===== config.mk =====
export PLATFORM = asap7
export DESIGN_NAME = regfile_2w_sweep
export DESIGN_NICKNAME = d
export VERILOG_FILES = /design/src/rtl/regfile_2w_sweep_pkg.sv /design/src/rtl/regfile_2w_sweep_rf_read_mux.sv /design/src/rtl/regfile_2w_sweep.sv
export SDC_FILE = /design/constraint.sdc
export NUM_CORES = 2
export LEC_CHECK = 0
export ABC_CLOCK_PERIOD_IN_PS = 600
export BUFFER_PORTS_ARGS = -buffer_cell BUFx2_ASAP7_75t_R
export CORE_ASPECT_RATIO = 0.6
export CORE_MARGIN = 1
export CORE_UTILIZATION = 60
export CORNER = TC
export CTS_BUF_LIST = BUFx8_ASAP7_75t_R
export CTS_CLUSTER_DIAMETER = 30
export DETAILED_ROUTE_END_ITERATION = 10
export GPL_TIMING_DRIVEN = 0
export PLACE_DENSITY = 0.83
export SLEW_MARGIN = 10
export SYNTH_ARGS = -nofsm -noshare
export SYNTH_HDL_FRONTEND = slang
export SYNTH_SLANG_ARGS = --single-unit

===== constraint.sdc =====
# times in ps, capacitances in fF
create_clock -name clk -period 600 [get_ports clk]
set_input_delay 120 -clock clk [delete_from_list [all_inputs] [get_ports clk]]
set_output_delay 120 -clock clk [all_outputs]
set_load 5 [all_outputs]

===== src/rtl/regfile_2w_sweep_pkg.sv =====
// Shared definitions for the register file: sweep FSM encoding and the default
// init/offset constants used by the top-level parameters.
package regfile_2w_sweep_pkg;

    typedef enum logic {
        RF_SWEEP = 1'b0,
        RF_READY = 1'b1
    } rf_state_t;

    localparam logic [31:0] RF_GP_INIT_DEFAULT    = 32'h0000_1800;
    localparam logic [31:0] RF_SP_INIT_DEFAULT    = 32'h0000_2ffe;
    localparam logic [31:0] RF_MIO_OFFSET_DEFAULT = 32'h0000_0020;

endpackage


===== src/rtl/regfile_2w_sweep_rf_read_mux.sv =====
// Read-port select for the register file.
// Ports:
//   raddr            read address
//   stored           regs[raddr] as seen by the parent (don't care when out of range)
//   ready            register file is out of the init sweep
//   we_a/waddr_a/wdata_a, we_b/waddr_b/wdata_b   in-flight writes for forwarding
//   rdata            selected read data
// Address 0 and addresses >= NUM read as 0. With BYPASS=1 a same-cycle write to the
// read address is forwarded, port B taking priority to match the write-side clash rule.
module regfile_2w_sweep_rf_read_mux #(
    parameter int unsigned WIDTH      = 32,
    parameter int unsigned ADDR_WIDTH = 5,
    parameter int unsigned NUM        = 32,
    parameter bit          BYPASS     = 1'b1
) (
    input  logic [ADDR_WIDTH-1:0] raddr,
    input  logic [WIDTH-1:0]      stored,
    input  logic                  ready,
    input  logic                  we_a,
    input  logic [ADDR_WIDTH-1:0] waddr_a,
    input  logic [WIDTH-1:0]      wdata_a,
    input  logic                  we_b,
    input  logic [ADDR_WIDTH-1:0] waddr_b,
    input  logic [WIDTH-1:0]      wdata_b,
    output logic [WIDTH-1:0]      rdata
);

    logic addr_valid;
    assign addr_valid = (raddr != '0) && (32'(raddr) < NUM);

    always_comb begin
        rdata = '0;
        if (addr_valid) begin
            if (BYPASS && ready && we_b && (waddr_b == raddr)) begin
                rdata = wdata_b;
            end else if (BYPASS && ready && we_a && (waddr_a == raddr)) begin
                rdata = wdata_a;
            end else begin
                rdata = stored;
            end
        end
    end

endmodule


===== src/rtl/regfile_2w_sweep.sv =====
// General-purpose register file with two combinational read ports, two write ports
// (B wins on clash), optional write->read bypass, a registered debug read port and the
// CPU_MIO tap. Reset starts a sweep that initialises one register per cycle; busy is
// high for the whole sweep so the control unit can stall.
// Ports:
//   clk, reset                  clock, synchronous active-high reset
//   we_a/waddr_a/wdata_a        write port A (ALU/WB)
//   we_b/waddr_b/wdata_b        write port B (load/CP0)
//   raddr1/rdata1, raddr2/rdata2  combinational read ports
//   dbg_addr/dbg_data           debug read, 1-cycle latency, never bypassed
//   busy                        init sweep in progress
//   CPU_MIO                     regs[MIO_IDX] + MIO_OFFSET
module regfile_2w_sweep
    import regfile_2w_sweep_pkg::*;
#(
    parameter int unsigned     WIDTH      = 32,
    parameter int unsigned     ADDR_WIDTH = 5,
    parameter int unsigned     NUM        = 32,
    parameter bit              BYPASS     = 1'b1,
    parameter int unsigned     GP_IDX     = 28,
    parameter logic [WIDTH-1:0] GP_INIT   = WIDTH'(RF_GP_INIT_DEFAULT),
    parameter int unsigned     SP_IDX     = 29,
    parameter logic [WIDTH-1:0] SP_INIT   = WIDTH'(RF_SP_INIT_DEFAULT),
    parameter int unsigned     MIO_IDX    = 17,
    parameter logic [31:0]     MIO_OFFSET = RF_MIO_OFFSET_DEFAULT
) (
    input  logic                  clk,
    input  logic                  reset,
    input  logic                  we_a,
    input  logic [ADDR_WIDTH-1:0] waddr_a,
    input  logic [WIDTH-1:0]      wdata_a,
    input  logic                  we_b,
    input  logic [ADDR_WIDTH-1:0] waddr_b,
    input  logic [WIDTH-1:0]      wdata_b,
    input  logic [ADDR_WIDTH-1:0] raddr1,
    input  logic [ADDR_WIDTH-1:0] raddr2,
    output logic [WIDTH-1:0]      rdata1,
    output logic [WIDTH-1:0]      rdata2,
    input  logic [ADDR_WIDTH-1:0] dbg_addr,
    output logic [WIDTH-1:0]      dbg_data,
    output logic                  busy,
    output logic [31:0]           CPU_MIO
);

    localparam int unsigned IW = $clog2(NUM);
    localparam logic [IW-1:0] MIO_I = IW'(MIO_IDX);

    logic [WIDTH-1:0] regs [NUM];

    rf_state_t        state_q, state_d;
    logic [IW-1:0]    ptr_q, ptr_d;
    logic [WIDTH-1:0] sweep_val;
    logic             ready;
    logic             wa_ok, wb_ok;
    logic [WIDTH-1:0] dbg_next;

    assign ready = (state_q == RF_READY);
    assign busy  = (state_q == RF_SWEEP);

    assign wa_ok = ready && we_a && (waddr_a != '0) && (32'(waddr_a) < NUM);
    assign wb_ok = ready && we_b && (waddr_b != '0) && (32'(waddr_b) < NUM);

    always_comb begin
        state_d   = state_q;
        ptr_d     = ptr_q;
        sweep_val = '0;
        if (state_q == RF_SWEEP) begin
            if (32'(ptr_q) == GP_IDX) begin
                sweep_val = GP_INIT;
            end else if (32'(ptr_q) == SP_IDX) begin
                sweep_val = SP_INIT;
            end
            if (32'(ptr_q) == NUM - 1) begin
                state_d = RF_READY;
                ptr_d   = '0;
            end else begin
                ptr_d = ptr_q + 1'b1;
            end
        end
    end

    always_ff @(posedge clk) begin
        if (reset) begin
            state_q  <= RF_SWEEP;
            ptr_q    <= '0;
            dbg_data <= '0;
        end else begin
            state_q  <= state_d;
            ptr_q    <= ptr_d;
            dbg_data <= dbg_next;
        end
    end

    // Storage has no reset of its own so it can map onto RAM; the sweep initialises it.
    // Port B is assigned last so it wins when both ports target the same register.
    always_ff @(posedge clk) begin
        if (!reset) begin
            if (state_q == RF_SWEEP) begin
                regs[ptr_q] <= sweep_val;
            end else begin
                if (wa_ok) regs[waddr_a[IW-1:0]] <= wdata_a;
                if (wb_ok) regs[waddr_b[IW-1:0]] <= wdata_b;
            end
        end
    end

    regfile_2w_sweep_rf_read_mux #(
        .WIDTH      (WIDTH),
        .ADDR_WIDTH (ADDR_WIDTH),
        .NUM        (NUM),
        .BYPASS     (BYPASS)
    ) u_rd1 (
        .raddr   (raddr1),
        .stored  (regs[raddr1[IW-1:0]]),
        .ready   (ready),
        .we_a    (we_a),
        .waddr_a (waddr_a),
        .wdata_a (wdata_a),
        .we_b    (we_b),
        .waddr_b (waddr_b),
        .wdata_b (wdata_b),
        .rdata   (rdata1)
    );

    regfile_2w_sweep_rf_read_mux #(
        .WIDTH      (WIDTH),
        .ADDR_WIDTH (ADDR_WIDTH),
        .NUM        (NUM),
        .BYPASS     (BYPASS)
    ) u_rd2 (
        .raddr   (raddr2),
        .stored  (regs[raddr2[IW-1:0]]),
        .ready   (ready),
        .we_a    (we_a),
        .waddr_a (waddr_a),
        .wdata_a (wdata_a),
        .we_b    (we_b),
        .waddr_b (waddr_b),
        .wdata_b (wdata_b),
        .rdata   (rdata2)
    );

    // Debug port always shows stored contents, never in-flight writes.
    regfile_2w_sweep_rf_read_mux #(
        .WIDTH      (WIDTH),
        .ADDR_WIDTH (ADDR_WIDTH),
        .NUM        (NUM),
        .BYPASS     (1'b0)
    ) u_rd_dbg (
        .raddr   (dbg_addr),
        .stored  (regs[dbg_addr[IW-1:0]]),
        .ready   (ready),
        .we_a    (we_a),
        .waddr_a (waddr_a),
        .wdata_a (wdata_a),
        .we_b    (we_b),
        .waddr_b (waddr_b),
        .wdata_b (wdata_b),
        .rdata   (dbg_next)
    );

    assign CPU_MIO = 32'(regs[MIO_I]) + MIO_OFFSET;

endmodule


---- Word-level counts from Yosys, hierarchy flattened ----
Memories as Yosys holds them, arrays and structs flattened. A register that Yosys moved wholly into a read port is not among the register bits.
Index checks and enable logic that the tools add are counted.
word-level totals
  register bits ........................... 6
  memory bits (read-only) ................. 0
  output and inout port bits .............. 129
  memories kept ........................... 1
  memory bits (writable) .................. 1024
  bits in latches ......................... 0
cells by class
  bitwise logic cells ..................... 2
  multiplexer cells ....................... 26
  $lt $le $gt $ge ......................... 0
  shifts and indexed selects .............. 0
  divide/modulo/power cells ............... 0
  multiply operators ...................... 0
  equality and inequality tests ........... 7
  add/subtract/negate cells ............... 2
  reduce and logical (&&, ||, !) cells .... 15
memories
  name  depth  bits a word  rd ports  clocked after Yosys merged registers in  write ports  RTL line                text
  regs  32     32           4         1                                        2            regfile_2w_sweep.sv:48  logic [WIDTH-1:0] regs [NUM];
operators with widths
  cell                   number
  $mux 32                8
  $add 32x6->32 const B  1
  $reduce_or 32->1       1
  $mux 14                2
  $reduce_bool 5->1      5
  $eq 5x5->1             4
  $eq 5x5->1 const B     3
  $mux 1                 14
  $mux 5                 2
  $logic_and 1x1->1      8
  $add 5x1->5 const B    1
  $not 1->1              2
  $reduce_or 2->1        1

---- Longest topological paths before layout ----
  depth after elaboration ................. 8
  depth in mapped cells ................... 11
  mapped depth without buffers ............ 6

---- By module ----
From an unflattened synthesis, not the netlist that was laid out.
unflattened totals
  cells, all modules ...................... 12050
  area total of the unflattened synthesis .. 1311.034 sq um
by module, submodules not included
  module                                    instances  area an instance (sq um)  cells each
  regfile_2w_sweep                          1          1261.607                  11654
  regfile_2w_sweep_rf_read_mux (u_rd1 ...)  2          23.124                    180
  regfile_2w_sweep_rf_read_mux (u_rd_dbg)   1          3.178                     36

---- Worst setup path before layout ----
No wires, ideal clock.
  path type ............................... in2out
  from .................................... in raddr1[1]
  to ...................................... out rdata1[13]
  cell stages on the path ................. 9
  required time ........................... 480.0 ps
  path slack .............................. 70.6 ps
  buffers on the path ..................... 5
  data arrival time ....................... 409.4 ps
  path through ............................ BUFx2 BUFx2 BUFx2 BUFx2 BUFx3 AOI211x1 AO21x1 OR4x1 AO222x2
on the way
  longest elaborated chain between the ends .. 5
ends and longest elaborated chain
  element                                                RTL line                            text
  from (decl)                                            regfile_2w_sweep.sv:35              input logic [ADDR_WIDTH-1:0] raddr1,
  branches (longest 4 deep; another with $mem_v2 32x32)  n/a
  $mux 32 *                                              regfile_2w_sweep_rf_read_mux.sv:33  if (addr_valid) begin
  to (decl)                                              regfile_2w_sweep.sv:37              output logic [WIDTH-1:0] rdata1,
Every way passes the cells marked *.

==> impl_metrics.ini <==
[run_status]
status = finished with violations
violations = negative setup slack

[floorplan]
rows = 132
dieArea_mm2 = 0.00232
initial_utilization_pct = 60.2
die_x_um = 61.6
num_io_pins = 222
coreArea_mm2 = 0.00212
die_h_um = 37.7

[sta]
min_period_ps = 632
fin_tns_setup_ps = -1239
final-hold-violation-count = 0
maxSlewHeadroom_pct = 28.6
setup_ws_ps = -31.7
min_period_over_period_pct = 105
setup_viol = 75
rsz0062_at_grt = yes
clock_skew_ps = 16.7
clock.fmax_mhz = 1580
slew_violations = 0
tightestPinTransition_ps = 229

[pwr]
vdd_drop_max_mv = 4.57
p_leak_nw = 1350
power.density_mw_per_mm2 = 4910
finalPower_mw = 6.60

[final_layout]
drive_gt1_share_pct = 43.8
syn_to_final_growth_pct = 5.30
mostFrequentLayoutCells = 2185 x NAND2x1, 1436 x OA211x2, 1389 x OA21x2, 1151 x BUFx2, 1062 x DFFHQNx1
n_antenna_cell = 0
multi_input_area_um2 = 833
fin_area_mm2 = 0.00135
final_common_cell = NAND2x1
stdcell_count = 12390
seq_area_um2 = 310
nNetsFinal = 11986
fill_cells = 11133

[synth]
avgSynthCellArea_um2 = 0.111
yosys_warnings = 1
synth-seq-cells = 1062
synth_ff_type = DFFHQNx1
synthArstFlopShare_pct = 0
yosysUniqueCellTypes = 42
yosysSeqAreaShare_pct = 24.2
synth_area_mm2 = 0.00128
syn_inst = 11557
syn_nets = 11650

[place]
io_buffer_count = 191
place_ws_ps = -123
place_hpwl_mm = 58.5
routabilityCongestion = 0.952
placed_cells = 12146
placed_cell_area_mm2 = 0.00130

[global_route]
grt_pass1_vias = 113970
grt_overflow = 0
grt_max_degree = 20
grt.total_usage_pct = 35.6
grt_pass1_wl_mm = 91.8

[worst_setup_path]
path_buf_inv = 2
cp-start-kind = register
end_kind = output pin
cp_data_required_time_ps = 480
path_max_fanout = 4
timing.critical_path.mode_cell = BUFx6f
critPathMaxStageDelay_ps = 64
path_cells = BUFx6f > OR5x1 > OR4x1 > OR4x2 > OR3x1 > OR2x2 > XOR2x2 > BUFx6f
crit_slowest_cell = OR4x2
crit_type = reg2out
critPathArrivalTime_ps = 512
cp_top_family = simple AND/OR/NAND/NOR gates

[route]
vias_per_cell = 12.0
vias = 149015
drc = 0
drt-total-wl_mm = 74.7
routedWlPerCell_um = 6.03
ant_nets = 0
first_iter_violations = 8954
firstDrtPassIters = 7

[worst_hold_path]
worst_hold_path_type = in2reg

[clock_network]
cts_num_sinks = 1062
cts-root-buf = BUFx8
clkSlewWorstSetupHoldPaths_ps = 19
clock_latency_ps = 130
numCtsBuffers = 119
cts_max_path_buffers = 3
htreeDepth = 3
cts_tree = built

[flow_run]
max-cap-violations = 0
-- power by group --
part / switching [mW] / internal, mW
clock network: 0.879 / 0.877
registers: 0.342 / 2.43
logic: 1.14 / 0.931
-- final timing paths --
kind | to | slack, ps | depth (start not counted) | start
max reg2reg | regs[8][13]$_DFFE_PP_ | 66 | 9 | ready$_SDFF_PP0_
max | CPU_MIO[26] | -32 | 8 | regs[17][7]$_DFFE_PP_
min | regs[24][17]$_DFFE_PP_ | 51 | 4 | wdata_b[17]
min reg2reg | regs[24][27]$_DFFE_PP_ | 53 | 1 | regs[24][27]$_DFFE_PP_
-- kinds of logic after synthesis --
| kind of cell | share of synthesized area (%) |
|---|---|
| flops | 24.2 |
| simple gates | 28.9 |
| buf+inv | 10.6 |
| compound gates | 35.8 |
| xor+xnor | 0.389 |
-- layout make-up --
cell class / instances / share of cell area, %
multi-input combinational: 8418 / 61.9
sequential: 1062 / 23.0
buffer: 1339 / 8.19
inverter: 735 / 2.40
clock buffer: 151 / 1.96
timing repair buffer: 218 / 1.32
tap: 398 / 0.863
clock inverter: 69 / 0.319
-- cell usage after synthesis, drive strengths merged (141+ instances only) --
cell type,n,share of area (%)
OA211,1436,13
INV,735,2.5
BUF,1342,8.1
AND3,229,1.6
OR2,280,1.9
OR3,584,4.0
OAI21,141,1.3
AO21,854,5.9
NAND2,2188,15
NOR2,631,4.3
DFFHQN,1062,24
OA21,1389,11
-- flip-flops by register name, summed over array words and instances (netlist names) --
name / cells
dbg_data: 32
ptr_q: 5
ready: 1
regs: 1024
-- metal layers --
layer | vias to the layer above | track usage, % | routed length (um)
M7 | - | 0.572 | 392
M6 | 628 | 20.7 | 7970
M5 | 5101 | 16.9 | 7240
M4 | 9469 | 43.5 | 21200
M3 | 24827 | 47.9 | 22800
M2 | 68098 | 60.9 | 15000
M1 | 40892 | - | -
-- through the flow --
stage          util [%]  hold WS, ps
2_1_floorplan         -         51.4
3_3_place_gp       61.4         52.4
3_5_place_dp       61.4         53.0
4_1_cts            63.3         44.4
5_1_grt            63.4         51.7
6_report           63.4         50.7
-- repair_timing --
action                                  CTS  global route
endpoints found under the setup margin   77            78
cloned                                    0             3
pin swaps                                21            12
hold buffers                              0             0
gates resized for setup                 313           122
setup buffers                            23             3
-- tightest hold or removal path, cell delays in order --
cell     delay, ps
BUFx2           25
NAND2x1         16
OA211x2         24
AOI21x1          8
(Power assumes the default switching activity.)
